[config.mk]
export PLATFORM = ihp-sg13g2
export DESIGN_NAME = systolic_feeder
export DESIGN_NICKNAME = d
export VERILOG_FILES = /design/src/rtl/systolic_pkg.sv /design/src/rtl/skew_lane.sv /design/src/rtl/systolic_feeder.sv
export SDC_FILE = /design/constraint.sdc
export NUM_CORES = 1
export LEC_CHECK = 0
export ABC_AREA = 1
export BUFFER_PORTS_ARGS = -buffer_cell sg13g2_buf_2
export CORE_AREA = 18 18 324 251
export CTS_CLUSTER_DIAMETER = 50
export DETAILED_ROUTE_END_ITERATION = 10
export DIE_AREA = 0 0 342 269
export GPL_TIMING_DRIVEN = 0
export HOLD_SLACK_MARGIN = 0.03
export PLACE_DENSITY = 0.62
export SKIP_CTS_REPAIR_TIMING = 1
export SYNTH_ARGS = -nofsm -noshare
export SYNTH_HDL_FRONTEND = slang
export SYNTH_SLANG_ARGS = --single-unit
[constraint.sdc]
create_clock -name clk -period 1.6 [get_ports clk]
set_input_delay 0.32 -clock clk [delete_from_list [all_inputs] [get_ports clk]]
set_output_delay 0.32 -clock clk [all_outputs]
set_load 0.01 [all_outputs]
[src/rtl/systolic_pkg.sv]
// systolic_pkg: shared array sizes and feeder state encoding
package systolic_pkg;
  localparam int N = 4;
  localparam int DW = 4;
  localparam int SW = 10;
  localparam int FEED_CYC = 10;
  typedef enum logic [2:0] {IDLE, CLEAR, FEED, DRAIN, CAPTURE} state_t;
endpackage

[src/rtl/skew_lane.sv]
// skew_lane: select the skewed matrix element for one operand lane at feed step t
module skew_lane
  import systolic_pkg::*;
#(
  parameter int IDX = 0,
  parameter bit COL = 1'b0
) (
  input  logic [N*N*DW-1:0] mat,
  input  logic [3:0]        t,
  input  logic              en,
  output logic [DW-1:0]     el
);
  logic [3:0] k;
  logic [3:0] sel;
  assign k = t - 4'(IDX);
  assign sel = COL ? {k[1:0], 2'(IDX)} : {2'(IDX), k[1:0]};
  assign el = (en && k <= 4'd3) ? mat[{sel, 2'b00} +: DW] : '0;
endmodule

[src/rtl/systolic_feeder.sv]
// systolic_feeder: sequence a 4x4 multiply through a systolic array and capture its sums
module systolic_feeder
  import systolic_pkg::*;
#(
  parameter int DRAIN_CYC = 2
) (
  input  logic                clk,
  input  logic                res,
  input  logic                start,
  input  logic [N*N*DW-1:0]   mat_a,
  input  logic [N*N*DW-1:0]   mat_b,
  output logic [DW-1:0]       a0,
  output logic [DW-1:0]       a1,
  output logic [DW-1:0]       a2,
  output logic [DW-1:0]       a3,
  output logic [DW-1:0]       b0,
  output logic [DW-1:0]       b1,
  output logic [DW-1:0]       b2,
  output logic [DW-1:0]       b3,
  output logic                arr_res,
  input  logic [N*N*SW-1:0]   sum_in,
  output logic [N*N*SW-1:0]   result,
  output logic                busy,
  output logic                done
);
  state_t state, nxt;
  logic [15:0] t, t_nxt;
  logic [N*N*DW-1:0] ra, rb;
  logic [DW-1:0] ae[N], be[N], ar[N], br[N];
  logic feed_nxt;
  always_comb begin
    nxt = state;
    t_nxt = t;
    case (state)
      IDLE: begin
        nxt = start ? CLEAR : IDLE;
        t_nxt = '0;
      end
      CLEAR: nxt = FEED;
      FEED: begin
        nxt = (t == 16'(FEED_CYC - 1)) ? (DRAIN_CYC == 0 ? CAPTURE : DRAIN) : FEED;
        t_nxt = (t == 16'(FEED_CYC - 1)) ? '0 : t + 16'd1;
      end
      DRAIN: begin
        nxt = (t == 16'(DRAIN_CYC - 1)) ? CAPTURE : DRAIN;
        t_nxt = (t == 16'(DRAIN_CYC - 1)) ? '0 : t + 16'd1;
      end
      CAPTURE: nxt = IDLE;
      default: nxt = IDLE;
    endcase
  end
  assign feed_nxt = nxt == FEED;
  for (genvar i = 0; i < N; i++) begin : g_lane
    skew_lane #(.IDX(i), .COL(1'b0)) u_a (.mat(ra), .t(t_nxt[3:0]), .en(feed_nxt), .el(ae[i]));
    skew_lane #(.IDX(i), .COL(1'b1)) u_b (.mat(rb), .t(t_nxt[3:0]), .en(feed_nxt), .el(be[i]));
  end
  always_ff @(posedge clk) begin
    if (res) begin
      state <= IDLE;
      t <= '0;
      ar <= '{default: '0};
      br <= '{default: '0};
      result <= '0;
    end else begin
      state <= nxt;
      t <= t_nxt;
      ar <= ae;
      br <= be;
      if (state == CAPTURE) result <= sum_in;
      if (state == IDLE && start) begin
        ra <= mat_a;
        rb <= mat_b;
      end
    end
  end
  assign {a0, a1, a2, a3} = {ar[0], ar[1], ar[2], ar[3]};
  assign {b0, b1, b2, b3} = {br[0], br[1], br[2], br[3]};
  assign busy = state != IDLE;
  assign done = state == CAPTURE;
  assign arr_res = res || state == CLEAR;
endmodule
==> run summary, run 1 <==
The run finished, with violations left. The checks that failed: negative setup slack. The path depth of the worst reg2reg path is 15, and the via count is 13661. The run gives 61 as the number of placement rows. The tools report the worst hold path startpoint as res. 486 I/O pins were placed. The critical path is of the flip-flop to flip-flop type. Tap insertion was completed with 0 tapcells. Capturing element type of the critical path: a flip-flop.

The clock net in this run drives a total of 339 sinks. The number of detailed-routing iterations run before antenna repair is 5. The end of the worst register-to-register path is b1[0]$_SDFF_PP0_. For this run, the top clock speed supported by timing is 0.594 GHz. Measured against its own limit, the worst slew margin works out to 87.2%.

Along the worst hold path, the cell count comes to 2. After detailed routing, the average wire length per cell comes to 29.4 um. The min-delay analysis places its worst path in the category input port to flip-flop.

In the routed layout, each cell is associated on average with a via count of 5.20. The tools report the worst path required time as 1.75 ns. Overall overflow remaining after global route: 0.

For this design the ratio of total power to cell area is 611 nW/um^2. Cell repeated most along the worst path: sg13g2_nand2_2. CTS placed an instance of sg13g2_buf_16 at the clock tree root.

The number of antenna diodes in the final layout is 0. In this design, the stage delay of the slowest critical-path cell is 0.20 ns. The run gives 0 as the number of failing hold endpoints at the final stage.

The run gives 3 as the largest buffer count on any clock path. The number of port buffers is 484, and the number of instances in the synthesized netlist is 1558. Setup repair after global routing could not meet its margin everywhere. The static leakage came out at 2200 nW. The max-fanout violation count came out at 0. Detailed placement ended at an HPWL of 62600 um. Of the cells placed in the final design, the portion with a size suffix greater than 1 is 27.8%.

The internal reg-to-reg setup slack is -0.08 ns, and the worst voltage drop across the vdd grid is 7.73 mV. The signal on the critical path passes through inv_1 > nand3_1 > nor3_2 > nand2_2 > nand2_2 > nand2_2 > nand2_2 > buf_8 > nand2_2 > buf_8 > buf_16 > o21ai_1 > nand3_1 > buf_8 > nor2_2. The slowest stage of the critical path is the sg13g2_dfrbpq_1 cell. The logs give 1 for the warning count from the yosys run and 110000 um for the first-pass GRT wire length.

The die is 269 um tall. TritonCTS built the clock tree. After synthesis the netlist holds a flip-flop and latch count of 339.

After detailed routing, the number of remaining DRC violations is 0. The all-layer global routing usage is 10.5%. Setup slack after layout: -0.0829 ns. After clock tree synthesis, the clock-pin slew on the worst setup and hold paths is 0.02 ns. Measured along the x axis, the die boundary spans 342 um. For the share of synthesized area occupied by flip-flops and latches, the log shows 61.4%. The netlist area before placement is 27100 sq um. Synthesis instantiated 29 different standard cells from the library. Cells fill 56.2% of the core in the end. Among cell families on the critical path, the largest total delay comes from simple AND/OR/NAND/NOR gates.

The clock tree synthesis step divided the H-tree into 3 levels. The layout has 3888 filler cells. The maximum fanout count along the critical path is 8, and the clock skew after layout is 0.00708 ns.

The tools report the sum of negative setup slack as -0.646 ns. The total count of max-transition violations in the final report was 0; the routability congestion estimate from global placement was 0.564. After layout, the worst path uses 105% of the clock period. The routed wire length is 77200 um. Buffers inserted during clock tree synthesis total 61. The pin count of the biggest net entering global routing is 9, and the clock latency of the later-clocked register in the worst-skew pair is 0.29 ns. The slew at the pin with the worst max-slew slack is 0.322 ns. For the worst setup path, the data arrival time is 1.83 ns.

The worst path needs 1.68 ns of the cycle, external delays included. At the end of the flow, the number of nets in the layout was 2889. Once the floorplan was initialized, standard cells occupied 38.4% of the core. The worst setup path is launched from a flip-flop.

The origin of the critical flop-to-flop path is t[7]$_SDFFE_PP0P_. The critical path contains buffers and inverters numbering 5 combined. The tools report the number of antenna violations at the first check in global routing as 0.

The area growth from synthesis to layout is 46.6%. The via count of the first global-routing pass is 14251. Max-cap violations in this run came to 0. The count of antenna-violating nets left after detailed routing was 0; the area of the die was 92000 sq um.

The floorplan step defined a core boundary enclosing 70500 sq um. For hold timing, the worst endpoint is t[5]$_SDFFE_PP0P_. Dividing the synthesized area by the synthesized cell count gives 17.4 sq um. Final number of setup-violating endpoints: 19. The worst slack at placement was -0.964 ns. For this block, the initial DRC count from the detailed router was 657.
final cells by class:
cell class / instances / area, sq um / area share [%]
inverters: 243 / 1340 / 3.39
clock buffers: 74 / 3250 / 8.19
plain buffers: 109 / 1150 / 2.90
multi-input cells: 863 / 8460 / 21.3
tie cells: 339 / 2460 / 6.20
repair buffers: 642 / 6240 / 15.7
flip-flops and latches: 339 / 16600 / 41.9
clock inverters: 20 / 123 / 0.311
worst max-delay path by stage:
stage               cells after the start  slack (ns)                to                from
finish                                 15       -0.08  b1[0]$_SDFF_PP0_   t[7]$_SDFFE_PP0P_
global route                           15       -0.20  b1[0]$_SDFF_PP0_   t[7]$_SDFFE_PP0P_
CTS                                    11       -0.97           arr_res                 res
detailed placement                     11       -0.96           arr_res                 res
global placement                        7       -0.41           arr_res                 res
floorplan                              14        0.26  a1[0]$_SDFF_PP0_  t[13]$_SDFFE_PP0P_
per-stage QoR:
stage                     power (mW)  hold slack (ns)  cell area, sq um  instances
after floorplan                 13.7            0.270             29500       1896
after detailed placement        14.5            0.286             34700       2484
after global routing            24.9            0.149             39700       2629
after global placement          14.4            0.281             33900       2380
final                           24.2            0.192             39700       2629
after CTS                       23.9            0.151             38000       2578
cells in the mapped netlist (all sizes together):
library cell / number / area (sq um)
nor2: 118 / 871
and3: 2 / 25.4
xor2: 1 / 14.5
mux2: 70 / 1270
nand2: 102 / 755
a21oi: 261 / 2370
nand3: 99 / 898
nor2b: 2 / 18.1
nor4: 1 / 10.9
a22oi: 1 / 10.8
nor3: 8 / 87.1
dfrbpq: 339 / 16600
and2: 1 / 9.07
nand4: 19 / 207
nand3b: 2 / 25.4
inv: 243 / 1330
xnor2: 1 / 14.5
tiehi: 1 / 7.26
o21ai: 162 / 1470
a221oi: 7 / 102
buf: 112 / 900
nand2b: 6 / 54.4
where the power goes:
part,switching (mW),internal (mW)
Combinational,1.09,1.03
Clock,2.94,6.53
Sequential,0.212,12.4
sequential cells by signal, summed over array words and instances, names as in the netlist:
register and cells:
state 3, t 16, a1 4, ra 64
b3 4, b0 4, b1 4, a3 4
b2 4, rb 64, result 160, a0 4
a2 4
layout by cell type (no fill, tap or decap), drive strengths merged, types with 70 or more instances in the layout:
| master | count |
|---|---|
| mux2 | 70 |
| nand3 | 99 |
| nor2 | 118 |
| tiehi | 339 |
| inv | 263 |
| a21oi | 261 |
| buf | 825 |
| o21ai | 162 |
| nand2 | 102 |
| dfrbpq | 339 |
logic make-up (layout without fill, tap and decap cells):
kind of cell / Yosys count / after routing / synth area share, %
AOI/OAI and AO/OA: 431 / 431 / 14.6
xor gates and xnor gates: 2 / 2 / 0.107
buffers and inverters: 355 / 1088 / 8.24
DFF: 339 / 339 / 61.4
muxes: 70 / 70 / 4.69
other: 1 / 339 / 0.0268
and+or+nand+nor: 360 / 360 / 10.9
per-layer routing:
layer / up-vias / track usage [%] / routed length [um]
Metal1: 7176 / - / -
Metal3: 241 / 19.1 / 38500
Metal4: 2 / 0.0414 / 1460
Metal5: - / 0 / 9
Metal2: 6242 / 23.0 / 37300
(Power assumes the default switching activity.)
==> run 2: changes to the inputs <==
--- a/config.mk
+++ b/config.mk
@@ -5,12 +5,12 @@
 export SDC_FILE = /design/constraint.sdc
 export NUM_CORES = 1
 export LEC_CHECK = 0
-export ABC_AREA = 1
+export ABC_AREA = 0
 export BUFFER_PORTS_ARGS = -buffer_cell sg13g2_buf_2
-export CORE_AREA = 18 18 324 251
+export CORE_AREA = 18 18 325 252
 export CTS_CLUSTER_DIAMETER = 50
 export DETAILED_ROUTE_END_ITERATION = 10
-export DIE_AREA = 0 0 342 269
+export DIE_AREA = 0 0 343 270
 export GPL_TIMING_DRIVEN = 0
 export HOLD_SLACK_MARGIN = 0.03
 export PLACE_DENSITY = 0.62
==> run summary, run 2 <==
The run finished, with violations left. Failing checks: negative setup slack (unchanged). The number of buffers added by the clock tree synthesis step is 61 (unchanged). Category of the most critical setup path: flip-flop to flip-flop (unchanged).

The tools report the max-fanout violation count as 0 (unchanged). The logs give 9 (unchanged) for the pin count of the biggest net entering global routing and 61 (unchanged) for the number of placement rows. The tools report the setup slack after layout as -0.131 ns (was -0.0829 ns). The die span in x came out at 343 um (was 342 um). The number of failing hold endpoints at the final stage is 0 (unchanged), and the number of port buffers is 484 (unchanged). Commonest non-fill, non-tap cells in the layout: 539 x sg13g2_buf_2, 347 x sg13g2_nand2_1, 339 x sg13g2_tiehi, 333 x sg13g2_dfrbpq_1, 186 x sg13g2_a21oi_1 (was 512 x sg13g2_buf_2, 339 x sg13g2_tiehi, 330 x sg13g2_dfrbpq_1, 251 x sg13g2_inv_1, 245 x sg13g2_a21oi_1). The total of max-cap violations was 0 (unchanged).

The half-perimeter wire length after placement was 61100 um (was 62600 um); the layout cell share with drive strength beyond 1 was 30.1% (was 27.8%). The worst hold path startpoint was sum_in[33] (was res). Post-route minimum period: 1.73 ns (was 1.68 ns). For the total design power, the log shows 23.7 mW (was 24.2 mW).

The switching part of the total power is 16.3% (was 17.5%). The run gives 92600 sq um (was 92000 sq um) as the area of the die. The master of the slowest instance on the critical path was sg13g2_mux4_1 (was sg13g2_dfrbpq_1). Cells along the critical path: buf_8 > or4_1 > nor4_2 > nand2b_1 > a221oi_1 > buf_4 > buf_16 > buf_2 > mux4_1 > and3_1 (was inv_1 > nand3_1 > nor3_2 > nand2_2 > nand2_2 > nand2_2 > nand2_2 > buf_8 > nand2_2 > buf_8 > buf_16 > o21ai_1 > nand3_1 > buf_8 > nor2_2). The tools report the largest buffer count on any clock path as 3 (unchanged).

The warning count from the yosys run is 1 (unchanged). The clock latency of the later-clocked register in the worst-skew pair is 0.28 ns (was 0.29 ns), and the number of different library cells in the post-synthesis netlist is 35 (was 29). The fraction of power consumed by the clock network is 39.7% (was 39.1%). Register bank with the most flops: result (unchanged).

The logs give 25.7 mV (was 7.73 mV) for the worst voltage drop across the vdd grid and 9460 sq um (was 8460 sq um) for the area of the multi-input gates. The register cell area after layout was 16600 sq um (about the same); the routability congestion estimate from global placement was 0.562 (was 0.564). The capturing element type of the critical path is a flip-flop (unchanged).

The count of buffering cells on the critical path with inverters included was 4 (was 5). The core region area was 70700 sq um (was 70500 sq um); the count of unresolved DRC violations after routing was 0 (unchanged). The logs give 624 (was 657) for the DRC violation total after the first TritonRoute iteration and 60.7% (was 61.4%) for the share of synthesized area occupied by flip-flops and latches. The worst hold path depth was 3 (was 2). The via count was 12445 (was 13661). The kind of start point of the critical path is a flip-flop (unchanged). The average footprint of a synthesized cell was 20.2 sq um (was 17.4 sq um). The path depth of the worst reg2reg path is 10 (was 15).

The most common cell after layout, fill and taps aside is sg13g2_buf_2 (unchanged). The tools report the share of power burned in combinational logic as 6.9% (was 8.8%). The area fraction of the dominant cell type after synthesis was 60.7% (was 61.4%). The origin of the critical flop-to-flop path is t[4]$_SDFFE_PP0P_ (was t[7]$_SDFFE_PP0P_). The clock slew seen by the registers of the worst setup and hold paths came out at 0.02 ns (about the same).

The count of inserted tapcells is 0 (unchanged), and the first-pass GRT wire length is 105000 um (was 110000 um). Number of placed cells counting well taps: 2270 (was 2484). The longest individual stage delay on the worst path works out to 0.23 ns (was 0.20 ns). The run gives 0 (unchanged) as the number of antenna violations at the first check in global routing.

The static leakage was 2240 nW (was 2200 nW); the die boundary height was 270 um (was 269 um). Top cell types by occurrence after synthesis: 348 x sg13g2_nand2_1, 339 x sg13g2_dfrbpq_1, 186 x sg13g2_a21oi_1 (was 339 x sg13g2_dfrbpq_1, 261 x sg13g2_a21oi_1, 240 x sg13g2_inv_1). The tools report the final antenna diode count as 0 (unchanged). The power density normalized to cell area was 606 nW/um^2 (was 611 nW/um^2); the all-layer global routing usage was 10.1% (was 10.5%). The part of the total power dissipated in sequential elements was 53.4% (was 52.1%); the switching power summed over all nets was 3.85 mW (was 4.24 mW). The category of cells accounting for the largest share of critical-path delay is simple AND/OR/NAND/NOR gates (unchanged). The final worst-path cycle share works out to 108% (was 105%).

The number of vias per cell after detailed routing was 5.22 (was 5.20). Worst slack at placement: -0.979 ns (was -0.964 ns). Synth top area cells: sg13g2_dfrbpq_1 61%, sg13g2_mux2_1 11%, sg13g2_nand2_1 9.2%, sg13g2_a21oi_1 6.2%, sg13g2_buf_1 1.4% (was sg13g2_dfrbpq_1 61%, sg13g2_a21oi_1 8.8%, sg13g2_o21ai_1 5.4%, sg13g2_inv_1 4.8%, sg13g2_mux2_1 4.7%).

The tools report the number of top-level pins as 486 (unchanged). The clock skew after layout is 0.00681 ns (was 0.00708 ns). The logs give 1.76 ns (was 1.75 ns) for the worst path required time and 0 (unchanged) for the count of antenna-violating nets left after detailed routing. The overall overflow remaining after global route is 0 (unchanged). The leading cell type by number of instances after synthesis is sg13g2_nand2_1 (was sg13g2_dfrbpq_1). The cell at the root of the clock tree is sg13g2_buf_16 (unchanged).

The post-synthesis to final-layout area growth is 42.9% (was 46.6%), and the count of fill cells added during filler insertion is 3882 (was 3888). Largest registers in the final layout: result: 160 flops, ra: 64 flops, rb: 64 flops (unchanged). The number of flip-flops under the largest register name is 160 (unchanged). The netlist area before placement is 27400 sq um (was 27100 sq um), and the post-route non-filler standard cell count is 2384 (was 2629). Setup repair after global routing could not meet its margin everywhere. For the via count of the first global-routing pass, the log shows 13070 (was 14251). Most instantiated flip-flop cell in the synthesis netlist: sg13g2_dfrbpq_1 (unchanged). The final non-filler cell area was 39100 sq um (was 39700 sq um); the number of synthesized register bits was 339 (unchanged).

The slew at the pin with the worst max-slew slack was 0.296 ns (was 0.322 ns). The net total in the final layout came out at 2641 (was 2889). The total count of max-transition violations in the final report is 0 (unchanged). The number of detailed-routing iterations run before antenna repair was 4 (was 5); the path length in cells of the critical path was 10 (was 15). TritonCTS built the clock tree. For the starting utilization of the core area, the log shows 38.7% (was 38.4%). Start point of the critical path: t[4]$_SDFFE_PP0P_ (was t[7]$_SDFFE_PP0P_). The highest attainable clock frequency is 0.578 GHz (was 0.594 GHz), and the routed wire length is 74300 um (was 77200 um).

The arrival time of the worst setup path is 1.89 ns (was 1.83 ns). Library cell occupying the most area in the post-synthesis netlist: sg13g2_dfrbpq_1 (unchanged). The internal power summed over all cells is 19.8 mW (was 20.0 mW). Total clock sinks: 339 (unchanged).

The number of instances in the synthesized netlist was 1353 (was 1558); the normalized max-slew margin was 88.2% (was 87.2%). The tools report the sum of negative setup slack as -2.73 ns (was -0.646 ns). The detail-routed net length per standard cell works out to 31.2 um (was 29.4 um).

The run gives 34900 sq um (was 34700 sq um) as the cell area after placement. Level count of the clock H-tree: 3 (unchanged). The maximum fanout count along the critical path came out at 5 (was 8).

The worst min-delay path category was input port to flip-flop (unchanged). The run gives 32 (was 19) as the final number of setup-violating endpoints.
## run 2: changes by cell type after synthesis, moves of 15 or more
cell	change
sg13g2_buf_8	+15
sg13g2_buf_2	+20
sg13g2_mux2_1	+95
sg13g2_nand2_1	+250
sg13g2_nand3_1	-93
sg13g2_nand3b_1	+24
sg13g2_buf_1	-41
sg13g2_o21ai_1	-143
sg13g2_a21oi_1	-75
sg13g2_and3_1	+22
sg13g2_inv_1	-222
sg13g2_nor2_1	-81
## run 2: power groups by stage
stage	logic (mW)	clock network (mW)	registers [mW]
6_report	1.63	9.41	12.7
5_1_grt	1.77	9.84	12.7
2_1_floorplan	1.00	0	12.7
3_5_place_dp	1.53	0	12.8
3_3_place_gp	1.46	0	12.7
4_1_cts	1.54	9.49	12.7
## run 2: final cells by class
class                   count  area share, %
repair buffers            599           14.8
tie cells                 339           6.29
inverters                  18          0.264
flip-flops and latches    339           42.5
multi-input cells         883           24.2
clock buffers              74           8.19
plain buffers             109           3.36
clock inverters            23          0.427
## run 2: routing by layer
layer,global-route usage (%),wire length (um),vias to the layer above
Metal5,0,0,-
Metal4,0,1850,0
Metal3,16.6,32900,255
Metal2,24.6,39600,5645
Metal1,-,-,6545
## run 2: logic make-up (layout without fill, tap and decap cells)
logic type | Yosys count | after routing | share of synthesized area [%]
muxes | 174 | 174 | 12.1
xor gates and xnor gates | 1 | 1 | 0.0530
and+or+nand+nor | 492 | 492 | 14.9
buffers and inverters | 130 | 823 | 4.95
DFF | 339 | 339 | 60.7
AOI/OAI and AO/OA | 216 | 216 | 7.27
other | 1 | 339 | 0.0265
## run 2: through the flow
stage / utilization, % / hold slack, ns
3_5_place_dp: 49.3 / 0.287
2_1_floorplan: - / 0.298
4_1_cts: 54.1 / 0.159
6_report: 55.3 / 0.206
3_3_place_gp: 48.4 / 0.285
5_1_grt: 55.3 / 0.141
## run 2: worst paths after layout
kind                                           endpoint  slack (ns)
worst max-delay path                   b0[2]$_SDFF_PP0_       -0.13
worst min-delay path            result[33]$_SDFFE_PP0P_        0.21
worst max register to register         b0[2]$_SDFF_PP0_       -0.13
worst min register to register  result[44]$_SDFFE_PP0P_        0.29
## run 2: worst reg2reg max path: stages (launching register included)
cell and delay [ns]:
sg13g2_dfrbpq_1 0.18, sg13g2_buf_8 0.08, sg13g2_or4_1 0.18, sg13g2_nor4_2 0.17
sg13g2_nand2b_1 0.12, sg13g2_a221oi_1 0.22, sg13g2_buf_4 0.17, sg13g2_buf_16 0.08
sg13g2_buf_2 0.11, sg13g2_mux4_1 0.23, sg13g2_and3_1 0.08
==> run 3: changes to the inputs <==
--- a/config.mk
+++ b/config.mk
@@ -7,13 +7,15 @@
 export LEC_CHECK = 0
 export ABC_AREA = 0
 export BUFFER_PORTS_ARGS = -buffer_cell sg13g2_buf_2
+export CELL_PAD_IN_SITES_DETAIL_PLACEMENT = 1
+export CELL_PAD_IN_SITES_GLOBAL_PLACEMENT = 1
 export CORE_AREA = 18 18 325 252
 export CTS_CLUSTER_DIAMETER = 50
 export DETAILED_ROUTE_END_ITERATION = 10
 export DIE_AREA = 0 0 343 270
 export GPL_TIMING_DRIVEN = 0
 export HOLD_SLACK_MARGIN = 0.03
-export PLACE_DENSITY = 0.62
+export PLACE_DENSITY = 0.75
 export SKIP_CTS_REPAIR_TIMING = 1
 export SYNTH_ARGS = -nofsm -noshare
 export SYNTH_HDL_FRONTEND = slang
==> run summary, run 3 (synthesized netlist as in run 2, its figures left out) <==
Register bank with the most flops: result (unchanged). The logs give 0.28 ns (about the same) for the clock latency of the later-clocked register in the worst-skew pair and 0 (unchanged) for the number of antenna violations at the first check in global routing. The number of vias per cell after detailed routing works out to 5.36 (was 5.22). The logs give 0.549 GHz (was 0.578 GHz) for the highest attainable clock frequency and 339 (unchanged) for the total clock sinks. The routability congestion estimate from global placement was 0.544 (was 0.562). Most common cell after layout, fill and taps aside: sg13g2_buf_2 (unchanged). The run gives 44900 um (was 39600 um) as the wire length the detailed router placed on Metal2. The logs give 38.7% (unchanged) for the starting utilization of the core area and 3 (unchanged) for the largest buffer count on any clock path.

The number of placement rows was 61 (unchanged). The tools report the Metal4 routed wirelength as 1530 um (was 1850 um). The logs give 13604 (was 13070) for the via count of the first global-routing pass and 33 (was 32) for the final number of setup-violating endpoints.

The number of placed cells counting well taps came out at 2270 (unchanged). The overall overflow remaining after global route was 0 (unchanged). The run gives 65100 um (was 61100 um) as the half-perimeter wire length after placement. The clock skew after layout came out at 0.00635 ns (was 0.00681 ns). The kind of start point of the critical path was a flip-flop (unchanged). For the number of top-level pins, the log shows 486 (unchanged). The cell at the root of the clock tree was sg13g2_buf_16 (unchanged).

The final worst-path cycle share is 114% (was 108%). The core region area came out at 70700 sq um (unchanged). The run gives 61 (unchanged) as the number of buffers added by the clock tree synthesis step. Static leakage: 2020 nW (was 2240 nW). The post-route minimum period is 1.82 ns (was 1.73 ns).

For the count of unresolved DRC violations after routing, the log shows 0 (unchanged). The clock slew seen by the registers of the worst setup and hold paths works out to 0.03 ns (was 0.02 ns). Setup repair after global routing could not meet its margin everywhere. Via count: 12758 (was 12445).

Layout cell share with drive strength beyond 1: 30.3% (was 30.1%). The category of the most critical setup path was flip-flop to flip-flop (unchanged). For the all-layer global routing usage, the log shows 10.8% (was 10.1%).

The run finished, with violations left. For the worst path required time, the log shows 1.73 ns (was 1.76 ns). Cells along the critical path: buf_8 > nor4_2 > nand3_1 > nand2b_2 > a221oi_1 > buf_4 > buf_16 > buf_2 > buf_16 > buf_16 > nor2_2 > nor4_2 (was buf_8 > or4_1 > nor4_2 > nand2b_1 > a221oi_1 > buf_4 > buf_16 > buf_2 > mux4_1 > and3_1). The sum of negative setup slack is -5.39 ns (was -2.73 ns), and the total count of max-transition violations in the final report is 0 (unchanged).

The worst voltage drop across the vdd grid was 16.8 mV (was 25.7 mV). The tools report the count of antenna-violating nets left after detailed routing as 0 (unchanged). The number of detailed-routing iterations run before antenna repair was 5 (was 4); the area of the die was 92600 sq um (unchanged). Number of port buffers: 484 (unchanged). The worst min-delay path category is input port to flip-flop (unchanged). The post-synthesis to final-layout area growth works out to 43.6% (was 42.9%).

The arrival time of the worst setup path came out at 1.95 ns (was 1.89 ns). The max-fanout violation count is 0 (unchanged). For the final antenna diode count, the log shows 0 (unchanged). Commonest non-fill, non-tap cells in the layout: 532 x sg13g2_buf_2, 347 x sg13g2_nand2_1, 339 x sg13g2_tiehi, 338 x sg13g2_dfrbpq_1, 186 x sg13g2_a21oi_1 (was 539 x sg13g2_buf_2, 347 x sg13g2_nand2_1, 339 x sg13g2_tiehi, 333 x sg13g2_dfrbpq_1, 186 x sg13g2_a21oi_1). The die boundary height was 270 um (unchanged); the share of the core filled with cells was 55.5% (was 55.3%).

The number of failing hold endpoints at the final stage came out at 0 (unchanged). The master of the slowest instance on the critical path is sg13g2_a221oi_1 (was sg13g2_mux4_1). The net total in the final layout came out at 2646 (was 2641). The total Metal3 wirelength after detailed routing is 33500 um (was 32900 um), and the count of inserted tapcells is 0 (unchanged). The routed wire length was 79900 um (was 74300 um); the first-pass GRT wire length was 112000 um (was 105000 um). The die span in x is 343 um (unchanged). The setup slack after layout is -0.220 ns (was -0.131 ns).

The post-route non-filler standard cell count came out at 2382 (was 2384). The run gives -0.966 ns (was -0.979 ns) as the worst slack at placement. TritonCTS built the clock tree. Longest individual stage delay on the worst path: 0.26 ns (was 0.23 ns). The number of flip-flops under the largest register name works out to 160 (unchanged). Largest registers in the final layout: result: 160 flops, ra: 64 flops, rb: 64 flops (unchanged).

The slew at the pin with the worst max-slew slack was 0.579 ns (was 0.296 ns). Failing checks: negative setup slack (unchanged). The power density normalized to cell area came out at 604 nW/um^2 (was 606 nW/um^2).

In this design, the critical path's most frequently occurring cell is sg13g2_buf_16. The pin count of the biggest net entering global routing is 9 (unchanged), and the detail-routed net length per standard cell is 33.5 um (was 31.2 um). The maximum fanout count along the critical path was 8 (was 5).

The tools report the capturing element type of the critical path as a flip-flop (unchanged). The total of max-cap violations was 0 (unchanged). The logs give 76.9% (was 88.2%) for the normalized max-slew margin and 3 (unchanged) for the level count of the clock H-tree. The tools report the DRC violation total after the first TritonRoute iteration as 577 (was 624).
-- run 3: area by class of cell --
cell class	instances	area (sq um)
fill	4569	31400
sequential	339	16600
multi-input combinational	883	9480
timing repair buffer	603	5960
clock buffer	73	3200
tie	339	2460
buffer	110	1330
clock inverter	17	132
inverter	18	103
-- run 3: final timing paths --
| check | startpoint | slack [ns] | depth (start not counted) | to |
|---|---|---|---|---|
| worst max-delay path | t[7]$_SDFFE_PP0P_ | -0.22 | 12 | b3[1]$_SDFF_PP0_ |
| worst min register to register | result[107]$_SDFFE_PP0P_ | 0.29 | 2 | result[107]$_SDFFE_PP0P_ |
| worst max register to register | t[7]$_SDFFE_PP0P_ | -0.22 | 12 | b3[1]$_SDFF_PP0_ |
| worst min-delay path | sum_in[76] | 0.21 | 3 | result[76]$_SDFFE_PP0P_ |
-- run 3: metrics by stage --
step | hold slack, ns | cell area (sq um) | power [mW]
final | 0.207 | 39300 | 23.7
after global routing | 0.153 | 39300 | 24.3
after CTS | 0.159 | 38200 | 23.7
after detailed placement | 0.289 | 34900 | 14.3
after global placement | 0.286 | 34200 | 14.2
after floorplan | 0.298 | 29800 | 13.7
-- run 3: per-layer routing --
metal	GRT usage (%)	share of wire (%)	vias up
Metal1	-	-	6565
Metal2	27.3	56	6037
Metal4	0.252	1.9	0
Metal3	16.8	42	156
Metal5	0	0	-
-- run 3: critical path: cells and delay by family, from the launching register on --
family                 cells  cell delay, ns
buffers and inverters      6            0.59
AO/OA/AOI/OAI              1            0.26
AND/OR/NAND/NOR            5            0.63
flip-flops                 1            0.18
-- run 3: report_power, final --
part	internal (mW)	switching, mW
Clock	6.45	2.94
Combinational	0.986	0.675
Sequential	12.4	0.269
Total	19.8	3.89
